File: src/rtl/alu_pkg.sv
// Shared opcode constants, request bundle and opcode helper for the
// ALU issue path.
package alu_pkg;

    localparam int ALU_W = 32;

    localparam logic [2:0] OP_AND = 3'b000;
    localparam logic [2:0] OP_OR  = 3'b001;
    localparam logic [2:0] OP_ADD = 3'b010;
    localparam logic [2:0] OP_SUB = 3'b110;

    typedef struct packed {
        logic [ALU_W-1:0] a;
        logic [ALU_W-1:0] b;
        logic [2:0]       op;
    } alu_req_t;

    function automatic logic is_legal_op(input logic [2:0] op);
        return (op == OP_AND) || (op == OP_OR) ||
               (op == OP_ADD) || (op == OP_SUB);
    endfunction

endpackage

File: src/rtl/alu_issue_stage_if.sv
// Bundle of request, ALU and result signals around the issue stage.
// slave is the stage's view; master is the surrounding pipeline's view.
interface alu_issue_stage_if #(
    parameter int W     = 32,
    parameter int DEPTH = 4
) ();

    logic                   in_valid;
    logic                   in_ready;
    logic [W-1:0]           in_a;
    logic [W-1:0]           in_b;
    logic [2:0]             in_op;

    logic [W-1:0]           alu_a;
    logic [W-1:0]           alu_b;
    logic [2:0]             alu_op;
    logic [W-1:0]           alu_z;
    logic                   alu_ex;

    logic                   out_valid;
    logic                   out_ready;
    logic [W-1:0]           out_z;
    logic                   out_ex;
    logic [2:0]             out_op;

    logic [$clog2(DEPTH):0] count;

    modport slave (
        input  in_valid, in_a, in_b, in_op,
        input  alu_z, alu_ex, out_ready,
        output in_ready, alu_a, alu_b, alu_op,
        output out_valid, out_z, out_ex, out_op, count
    );

    modport master (
        output in_valid, in_a, in_b, in_op,
        output alu_z, alu_ex, out_ready,
        input  in_ready, alu_a, alu_b, alu_op,
        input  out_valid, out_z, out_ex, out_op, count
    );

endinterface

File: src/rtl/alu_req_fifo.sv
// Request FIFO with separate occupancy counter; head reads as zero
// while empty. Caller guarantees no push when full, no pop when empty.
module alu_req_fifo #(
    parameter int DEPTH = 4,
    parameter int DW    = 67
) (
    input  logic                   clk,
    input  logic                   rst,
    input  logic                   push,
    input  logic [DW-1:0]          push_data,
    input  logic                   pop,
    output logic [DW-1:0]          head,
    output logic [$clog2(DEPTH):0] count
);

    localparam int PW = $clog2(DEPTH);
    localparam int CW = PW + 1;

    logic [DW-1:0] mem [DEPTH];
    logic [PW-1:0] wptr;
    logic [PW-1:0] rptr;

    // Storage write at the tail; contents need no reset.
    always_ff @(posedge clk) begin
        if (push) begin
            mem[wptr] <= push_data;
        end
    end

    // Pointers wrap naturally; count disambiguates full from empty.
    always_ff @(posedge clk) begin
        if (rst) begin
            wptr  <= '0;
            rptr  <= '0;
            count <= '0;
        end else begin
            if (push) begin
                wptr <= wptr + PW'(1);
            end
            if (pop) begin
                rptr <= rptr + PW'(1);
            end
            unique case ({push, pop})
                2'b10:   count <= count + CW'(1);
                2'b01:   count <= count - CW'(1);
                default: count <= count;
            endcase
        end
    end

    // Empty FIFO presents zeros so the ALU sees quiet operands.
    always_comb begin
        head = '0;
        if (count != '0) begin
            head = mem[rptr];
        end
    end

endmodule

File: src/rtl/alu_issue_stage.sv
// Issue stage feeding a combinational ALU and registering its result.
// Optional ALU_ILLEGAL_OP_TRAP_EN traps opcodes the ALU does not define.
module alu_issue_stage
    import alu_pkg::*;
#(
    parameter int DEPTH = 4,
    parameter int W     = ALU_W
) (
    input  logic             clk,
    input  logic             rst,
    alu_issue_stage_if.slave bus
);

    localparam int CW = $clog2(DEPTH) + 1;
    localparam int DW = $bits(alu_req_t);

    alu_req_t      req_in;
    alu_req_t      head;
    logic [DW-1:0] head_bits;
    logic          push;
    logic          issue;
    logic          head_legal;
    logic [W-1:0]  cap_z;
    logic          cap_ex;

    assign req_in = '{a: bus.in_a, b: bus.in_b, op: bus.in_op};

    // Acceptance depends only on stored occupancy, never on out_ready.
    assign bus.in_ready = (bus.count != CW'(DEPTH));
    assign push         = bus.in_valid & bus.in_ready;

    // Issue when a request is queued and the result slot is free
    // or being emptied this cycle.
    assign issue = (bus.count != '0) &
                   (!bus.out_valid | bus.out_ready);

    alu_req_fifo #(
        .DEPTH (DEPTH),
        .DW    (DW)
    ) u_fifo (
        .clk       (clk),
        .rst       (rst),
        .push      (push),
        .push_data (req_in),
        .pop       (issue),
        .head      (head_bits),
        .count     (bus.count)
    );

    assign head = alu_req_t'(head_bits);

`ifdef ALU_ILLEGAL_OP_TRAP_EN
    assign head_legal = is_legal_op(head.op);
`else
    assign head_legal = 1'b1;
`endif

    // Undefined opcodes reach the ALU as AND and are overridden at capture.
    assign bus.alu_a  = head.a;
    assign bus.alu_b  = head.b;
    assign bus.alu_op = head_legal ? head.op : OP_AND;

    assign cap_z  = head_legal ? bus.alu_z  : '0;
    assign cap_ex = head_legal ? bus.alu_ex : 1'b1;

    // Result register: load on issue, clear valid when drained.
    always_ff @(posedge clk) begin
        if (rst) begin
            bus.out_valid <= 1'b0;
            bus.out_z     <= '0;
            bus.out_ex    <= 1'b0;
            bus.out_op    <= OP_AND;
        end else if (issue) begin
            bus.out_valid <= 1'b1;
            bus.out_z     <= cap_z;
            bus.out_ex    <= cap_ex;
            bus.out_op    <= head.op;
        end else if (bus.out_valid & bus.out_ready) begin
            bus.out_valid <= 1'b0;
        end
    end

endmodule

File: src/flat_wrapper.sv
// flat-port wrapper written by rule: the top's interface ports become plain ports
module alu_issue_stage_flat import alu_pkg::*;
#(
    parameter int DEPTH = 4,
    parameter int W     = ALU_W
)
  (clk, rst, bus_in_valid, bus_in_a, bus_in_b, bus_in_op, bus_alu_z, bus_alu_ex, bus_out_ready, bus_in_ready, bus_alu_a, bus_alu_b, bus_alu_op, bus_out_valid, bus_out_z, bus_out_ex, bus_out_op, bus_count);
  alu_issue_stage_if #(.W(W), .DEPTH(DEPTH)) bus_i ();
  input  logic clk;
  input  logic rst;
  input wire logic [$bits(bus_i.in_valid)-1:0] bus_in_valid;
  input wire logic [$bits(bus_i.in_a)-1:0] bus_in_a;
  input wire logic [$bits(bus_i.in_b)-1:0] bus_in_b;
  input wire logic [$bits(bus_i.in_op)-1:0] bus_in_op;
  input wire logic [$bits(bus_i.alu_z)-1:0] bus_alu_z;
  input wire logic [$bits(bus_i.alu_ex)-1:0] bus_alu_ex;
  input wire logic [$bits(bus_i.out_ready)-1:0] bus_out_ready;
  output wire logic [$bits(bus_i.in_ready)-1:0] bus_in_ready;
  output wire logic [$bits(bus_i.alu_a)-1:0] bus_alu_a;
  output wire logic [$bits(bus_i.alu_b)-1:0] bus_alu_b;
  output wire logic [$bits(bus_i.alu_op)-1:0] bus_alu_op;
  output wire logic [$bits(bus_i.out_valid)-1:0] bus_out_valid;
  output wire logic [$bits(bus_i.out_z)-1:0] bus_out_z;
  output wire logic [$bits(bus_i.out_ex)-1:0] bus_out_ex;
  output wire logic [$bits(bus_i.out_op)-1:0] bus_out_op;
  output wire logic [$bits(bus_i.count)-1:0] bus_count;
  assign bus_i.in_valid = bus_in_valid;
  assign bus_i.in_a = bus_in_a;
  assign bus_i.in_b = bus_in_b;
  assign bus_i.in_op = bus_in_op;
  assign bus_i.alu_z = bus_alu_z;
  assign bus_i.alu_ex = bus_alu_ex;
  assign bus_i.out_ready = bus_out_ready;
  assign bus_in_ready = bus_i.in_ready;
  assign bus_alu_a = bus_i.alu_a;
  assign bus_alu_b = bus_i.alu_b;
  assign bus_alu_op = bus_i.alu_op;
  assign bus_out_valid = bus_i.out_valid;
  assign bus_out_z = bus_i.out_z;
  assign bus_out_ex = bus_i.out_ex;
  assign bus_out_op = bus_i.out_op;
  assign bus_count = bus_i.count;
  alu_issue_stage #(.DEPTH(DEPTH), .W(W)) u_core (.clk(clk), .rst(rst), .bus(bus_i));
endmodule
File: config.mk
export PLATFORM = ihp-sg13g2
export DESIGN_NAME = alu_issue_stage_flat
export DESIGN_NICKNAME = d
export VERILOG_FILES = /design/src/rtl/alu_pkg.sv /design/src/rtl/alu_issue_stage_if.sv /design/src/rtl/alu_req_fifo.sv /design/src/rtl/alu_issue_stage.sv /design/src/flat_wrapper.sv
export SDC_FILE = /design/constraint.sdc
export NUM_CORES = 1
export LEC_CHECK = 0
export ABC_AREA = 1
export BUFFER_PORTS_ARGS = -buffer_cell sg13g2_buf_4
export CAP_MARGIN = 10
export CELL_PAD_IN_SITES_DETAIL_PLACEMENT = 2
export CELL_PAD_IN_SITES_GLOBAL_PLACEMENT = 2
export CORE_MARGIN = 20
export CORE_UTILIZATION = 30
export DETAILED_ROUTE_END_ITERATION = 12
export PLACE_DENSITY_LB_ADDON = 0.1
export SLEW_MARGIN = 30
export SYNTH_ARGS = -nofsm -noshare
export SYNTH_HDL_FRONTEND = slang
export SYNTH_SLANG_ARGS = --single-unit
File: constraint.sdc
create_clock -name clk -period 2.85 [get_ports clk]
set_input_delay 0.57 -clock clk [delete_from_list [all_inputs] [get_ports clk]]
set_output_delay 0.57 -clock clk [all_outputs]
set_load 0.005 [all_outputs]
==> reports/results.txt, run 1 <==
The flow ran to the end, and the final reports show no timing, DRC or antenna violations. The worst path setup slack after routing came out at 596 ps. The initial antenna violation count came out at 0. The run gives 0 as the final number of max-transition violations.

STA classifies the critical path startpoint as a flop. The logs give 30.6% for the initial standard-cell utilization of the core and 0 for the tap cell count. For this run, the total global-route usage over all layers was measured as 7.10%. The count of buffer and inverter cells on the critical path works out to 5. VDD sags by at most 25.4 mV. The logs give 3 for the total number of H-tree levels and 118 µm for the length of routed Metal4 wiring. Leaving out fill and tap cells, the most frequent cell in the layout is sg13g2_o21ai_1. Wire segments on Metal3 add up to 27300 µm in the final route. For this run, the register share of the synthesized area comes to 56.7%. The run gives 63200 µm as the total detailed-routing wirelength.

The first detailed-routing pass took 4 iterations. For this design the ratio of total power to cell area is 536 nW/µm². Counting stages on the worst path, the most repeated cell is sg13g2_buf_1. Summing every instance area after synthesis gives 27100 µm².

212 I/O pins were placed. The critical path runs through a total of 8 cells. Buffers added to address setup during post-CTS repair amount to 0. The library cells used most frequently in the layout, excluding fill and tap cells, are sg13g2_o21ai_1 (376), sg13g2_dfrbpq_1 (314), sg13g2_tiehi (314). Summed over all layers, the global routing overflow is 0. The count of nets left with antenna violations once routing finished came out at 0. The area of placed instances was 32300 µm². 0 antenna diodes ended up in the layout. After synthesis, the largest family of logic cells by area is compound AO/OA/AOI/OAI gates. Using the TritonRoute via totals, the vias-per-cell ratio works out to 5.30. The kind of cell with the highest combined delay on the critical path is buffers and inverters.

The run gives 6023 as the filler cell count. For the static leakage power, the log shows 3500 nW. The total clock sinks came out at 314. Peak fanout along the critical path: 8. For this run, the slowest stage of the critical path takes 250 ps. The setup TNS is 0 ps, and the total DRC errors in the routed layout is 0. TritonCTS built the clock tree. The run gives 735 ps as the pre-CTS setup slack.

The slowest stage of the critical path is the sg13g2_buf_1 cell. The worst setup path is captured at an output port. The horizontal die dimension is 341 µm, and the synthesis warning total is 1. The first global-routing pass estimated 97900 µm of wire. For the final database, setup skew stands at 6.16 ps.

Share of cells above drive strength 1: 12.1%. The clock period could shrink to 2250 ps. The gate count after technology mapping was 1672. The final non-filler cell area was 34500 µm². The core box area is 88500 µm². The kind of path behind the tightest hold check is flop to flop. The tools report the number of hold-repair buffers added at the cts stage as 0. Post-cts resize count: 0. Hold timing on the final database bottoms out at a slack of 284 ps. Number of port buffers: 211. After Yosys synthesis, and, or, nand and nor cells account for 14.8% of the synthesized area. The area growth from synthesis to layout works out to 27.4%.

The final worst-path cycle share is 79.1%, and the area of the die is 116000 µm². For the final hold violation count, the log shows 0. The maximum clock rate was 0.444 GHz; the routed length on Metal2 was 35800 µm. The max-capacitance violation count is 0. The cell count of the worst hold path works out to 2. Clock tree synthesis selected as its root buffer the cell sg13g2_buf_16. Headroom to the max-slew limit came out at 75.1%. The run gives 0.508 as the weighted congestion at the end of routability-driven global placement. Summed over all nets, the half-perimeter wirelength after detailed placement is 49900 µm. No sink is reached through more buffers than the 3 on the longest clock path. The pin slew with the least headroom to its limit works out to 625 ps. Setup repair after global routing left no endpoint under its margin. The average wire length per cell after detail routing came out at 27.2 µm.

The worst setup path is of the flop to output port kind. The logs give 9 for the largest net degree at the start of global routing and 49 for the total clock buffers created by CTS. At the end of the flow, the number of nets in the layout was 2427.

After synthesis, the share of cell area in mux cells is 0%. The clock transition at the registers of the reported paths works out to 30 ps. The post-synthesis compound-gate area fraction is 18.5%, and the xor/xnor share of the synthesized area is 0.107%. The tools report the total number of vias as 12300. After the first detailed-routing iteration, the DRC count stood at 407. The data arrival time of the critical path was 1680 ps; the combined area of the multi-input logic cells was 9050 µm². The most frequently used flop master after synthesis is sg13g2_dfrbpq_1. The worst-case reg-to-reg path depth was 6; the mean instance size in the synthesized netlist was 16.2 µm².

In the final layout, flip-flops and latches occupy 15400 µm². The run gives 0 as the number of max-fanout violations in the final report. Counting distinct cell types in the post-synthesis netlist gives 23. The signal on the critical path passes through nor2_2 > nand2_2 > inv_2 > buf_2 > buf_1 > buf_1 > a21oi_1 > buf_4. At the later pin of the worst-skew pair, clock insertion delay measures 270 ps. The synthesized design contains 314 register bits. The floorplan step set the die height to 341 µm. The floorplan has 78 rows. The data required time of the worst path was 2280 ps; the power after layout was 18.5 mW. Setup violations remaining at the end of the flow were counted as 0.

For the number of global-route vias before repair, the log shows 14100.
## synthesized netlist by cell type, types with 6 or more instances
| cell | n | area [µm²] |
|---|---|---|
| sg13g2_a21oi_1 | 175 | 1590 |
| sg13g2_buf_1 | 32 | 232 |
| sg13g2_buf_2 | 51 | 463 |
| sg13g2_buf_4 | 8 | 116 |
| sg13g2_buf_8 | 29 | 684 |
| sg13g2_dfrbpq_1 | 314 | 15400 |
| sg13g2_inv_1 | 180 | 980 |
| sg13g2_nand2_1 | 279 | 2020 |
| sg13g2_nand2_2 | 6 | 65.3 |
| sg13g2_nand2b_1 | 129 | 1170 |
| sg13g2_nand3_1 | 68 | 617 |
| sg13g2_nor2_1 | 8 | 58.1 |
| sg13g2_o21ai_1 | 376 | 3410 |
## worst min-delay path, cell delays in order, from the launching register on
cell and delay [ps]:
sg13g2_dfrbpq_1 170, sg13g2_nand2_1 40, sg13g2_o21ai_1 40
## metal layers
metal / vias up / GRT usage, % / share of wire (%)
Metal4: 0 / 0 / 0.19
Metal5: - / 0 / 0
Metal1: 6689 / - / -
Metal3: 22 / 11.5 / 43
Metal2: 5591 / 17.5 / 57
## report_power, final
group | internal, mW | switching, mW
Clock | 2.55 | 1.37
Sequential | 8.79 | 0.666
Combinational | 2.32 | 2.82
Total | 13.7 | 4.86
## metrics by stage
step	utilization (%)	std cells
2_1_floorplan	-	1985
3_3_place_gp	36.5	2272
3_5_place_dp	36.5	2272
4_1_cts	39.1	2322
5_1_grt	39.1	2322
6_report	39.1	2322
## path summary, 6_finish.rpt
| check | start | to | slack (ps) |
|---|---|---|---|
| hold reg to reg | u_core.u_fifo.mem[0][34] | u_core.u_fifo.mem[0][34] | 280 |
| hold / removal | u_core.u_fifo.mem[0][34] | u_core.u_fifo.mem[0][34] | 280 |
| setup reg to reg | u_core.u_fifo.count[0] | u_core.u_fifo.mem[2][44] | 1170 |
| setup / recovery | u_core.u_fifo.count[0] | bus_alu_b[13] | 600 |
## cell type report
type | instances | area share (%)
tie | 314 | 6.60
timing repair buffer | 411 | 13.2
inverter | 182 | 2.88
sequential | 314 | 44.5
clock buffer | 50 | 6.57
multi-input combinational | 1051 | 26.2
## cell families (layout without fill, tap and decap cells)
kind of cell              count (synthesis)  count (layout)
buffers and inverters                   306             643
DFF                                     314             314
other                                     1             314
AOI/OAI and AO/OA                       552             552
and+or+nand+nor                         497             497
xor gates and xnor gates                  2               2
## flip-flops by register name, summed over array words and instances, names as in the netlist, named ones only
register              count
u_core.u_fifo.rptr        2
u_core.u_fifo.count       3
u_core.u_fifo.mem       268
u_core.bus.out_ex         1
u_core.bus.out_z         32
u_core.u_fifo.wptr        2
u_core.bus.out_valid      1
u_core.bus.out_op         3
Power figures use the tool's default switching activity.
==> inputs of run 2 (changes only) <==
clock period = 1.99 ns   (was 2.85 ns; I/O delays follow)
==> run 2 against run 1 <==
Effect of this change:
- count of clock-buffer cells in the layout unchanged
- clock power increased by 42%
- sequential share of layout area decreased by 0.27 points
- sequential power increased by 44%
- largest power group unchanged
==> reports/results.txt, run 2 (same netlist as run 1, synthesis figures left out) <==
The die height is 341 µm. The number of clock buffers added by TritonCTS is 49. At the worst endpoint, the required time is 1590 ps. For this block, the initial DRC count from the detailed router was 440. The number of routed nets with antenna violations was 0; the filler cell count was 6022. The flip-flop count of the largest register after layout works out to 268. The logs give 0 for the max-capacitance violation count and 3 for the total number of H-tree levels.

Entering global routing, the biggest net connects 9 pins. The run gives 0 as the final number of max-transition violations. Area of the die: 116000 µm².

Area growth from synthesis to layout: 28.2%. For this design the static power due to leakage is 3490 nW. The wire-length estimate of the detail-placed layout is 49900 µm. The first global-routing pass estimated 97400 µm of wire. For the net count reported at finish, the log shows 2439. The finished layout holds 2334 standard cells, fillers aside.

In this run the worst path has a maximum fanout of 8. In this run the critical register-to-register path is launched from u_core.u_fifo.count[0]. The kind of path behind the tightest hold check was input pin to flop. For the data arrival time of the critical path, the log shows 1420 ps. The overall global routing resource usage is 7.03%, and the total DRC errors in the routed layout is 0.

The tools report the type of destination of the critical path as an output port. Power density relative to cell area: 767 nW/µm². At the end of routability-driven placement, the weighted congestion stood at 0.506.

The clock passes through at most 3 buffers. Counting tap cells, the placed design contains a total of 2284 instances. After clock tree synthesis, the clock-pin slew on the worst setup and hold paths is 30 ps.

Setup repair after global routing left no endpoint under its margin. For hold timing, the worst endpoint is u_core.u_fifo.count[1]. The setup path with the least slack is of type flop to output port. In this run the critical register-to-register path is captured at u_core.u_fifo.mem[3][54]. The I/O pin count was 212; the number of port buffers was 211. For the pin with the worst max-slew slack, the measured transition is 241 ps. The clock latency of the later-clocked register in the worst-skew pair came out at 270 ps.

Tap insertion was completed with 0 tapcells. The register containing the most flip-flops in the final layout was u_core.u_fifo.mem. The tools report the number of global-route vias before repair as 13800. The tools report the start point of the worst min-delay path as rst.

The routed via count divided by cell count came out at 5.25. The tools report the final hold violation count as 0. Across the routed clock network, the largest skew measured is 4.76 ps. The run finished with clean final reports.

The type of element launching the critical path was a flop. The core box area is 88500 µm², and the minimum setup slack among reg-to-reg paths is 500 ps. Summed over all failing endpoints, the final setup total negative slack is 0 ps.

Cells with a size suffix above 1 make up 13.5% of the layout. Headroom to the max-slew limit came out at 90.4%. After floorplanning, the core was divided into 78 placement rows.

Dividing the detail-routed wire length by the instance count gives 27.0 µm. TritonCTS built the clock tree. The worst-case reg-to-reg path depth works out to 8. The tools report the total clock sinks as 314. The number of max-fanout violations in the final report is 0.

The antenna diode count was 0; the total number of vias was 12300. The library cells used most frequently in the layout, excluding fill and tap cells, are sg13g2_o21ai_1 (376), sg13g2_tiehi (314), sg13g2_dfrbpq_1 (313). The initial standard-cell utilization of the core came out at 30.6%.

The detailed-router iteration count before antenna repair was 4. In the final layout, the registers with the most flip-flops are u_core.u_fifo.mem: 268 flops, u_core.bus.out_z: 32 flops. The cell count of the worst hold path is 2, and the minimum clock period is 1810 ps. The peak ir drop on the vdd network came out at 31.6 mV. The initial antenna violation count is 0.

Leaving out fill and tap cells, the most frequent cell in the layout is sg13g2_o21ai_1. The horizontal die dimension is 341 µm, and the aggregate global routing overflow is 0. The maximum clock rate is 0.552 GHz, and the total detailed-routing wirelength is 63100 µm. The final worst-path cycle share was 91.1%. The tools report the root buffer cell as sg13g2_buf_16. Setup violations remaining at the end of the flow were counted as 0.
==> run 2: through the flow <==
stage	total power [mW]	cell area [µm²]	setup WS, ps	hold slack, ps	util [%]
after floorplan	17.6	29400	869	265	-
after detailed placement	21.3	32500	284	279	36.7
final	26.7	34800	177	285	39.3
after global routing	28.3	34800	1.68	244	39.3
after CTS	27.0	34700	11.1	235	39.3
after global placement	21.0	32500	339	274	36.7
==> run 2: worst max-delay path, cell delays in order, from the launching register on <==
cell and delay, ps:
sg13g2_dfrbpq_2 220, sg13g2_buf_2 140, sg13g2_buf_4 150, sg13g2_buf_2 140, sg13g2_buf_2 160, sg13g2_nand2b_1 90
sg13g2_nand3_1 70, sg13g2_a21oi_1 80, sg13g2_buf_4 90
==> run 2: worst max-delay path by stage <==
stage	startpoint	end	slack (ps)	cells after the start
final	flop	bus_alu_b[22]	180	8
after global routing	flop	bus_alu_b[2]	2	9
after CTS	flop	bus_alu_b[23]	10	7
after detailed placement	flop	bus_alu_b[22]	280	8
after global placement	flop	bus_alu_b[24]	340	8
after floorplan	u_core.u_fifo.count[0]	bus_alu_a[10]	870	6
==> run 2: cell type report <==
class                           instances  area, µm²  share of cell area [%]
Clock buffer                           50       2270                    6.53
Inverter                              182        994                    2.86
Multi-Input combinational cell       1051       9050                    26.0
Sequential cell                       314      15400                    44.3
Tie cell                              314       2280                    6.56
Timing Repair Buffer                  423       4780                    13.7
==> run 2: repair_timing <==
item                                    4_1_cts  5_1_grt
setup buffers                                 0        0
gates resized for setup                       2       14
pin swaps                                     0        0
endpoints found under the setup margin       12       19
hold buffers                                  0        0
==> run 2: report_power, final <==
part / switching (mW) / internal (mW)
logic: 4.03 / 3.49
registers: 0.970 / 12.6
clock network: 1.94 / 3.66
==> run 2: routing by layer <==
| metal | up-vias | wire length [µm] | GRT usage, % |
|---|---|---|---|
| Metal4 | 4 | 286 | 0 |
| Metal5 | - | 2 | 0 |
| Metal1 | 6705 | - | - |
| Metal3 | 28 | 26900 | 11.1 |
| Metal2 | 5526 | 35800 | 17.6 |
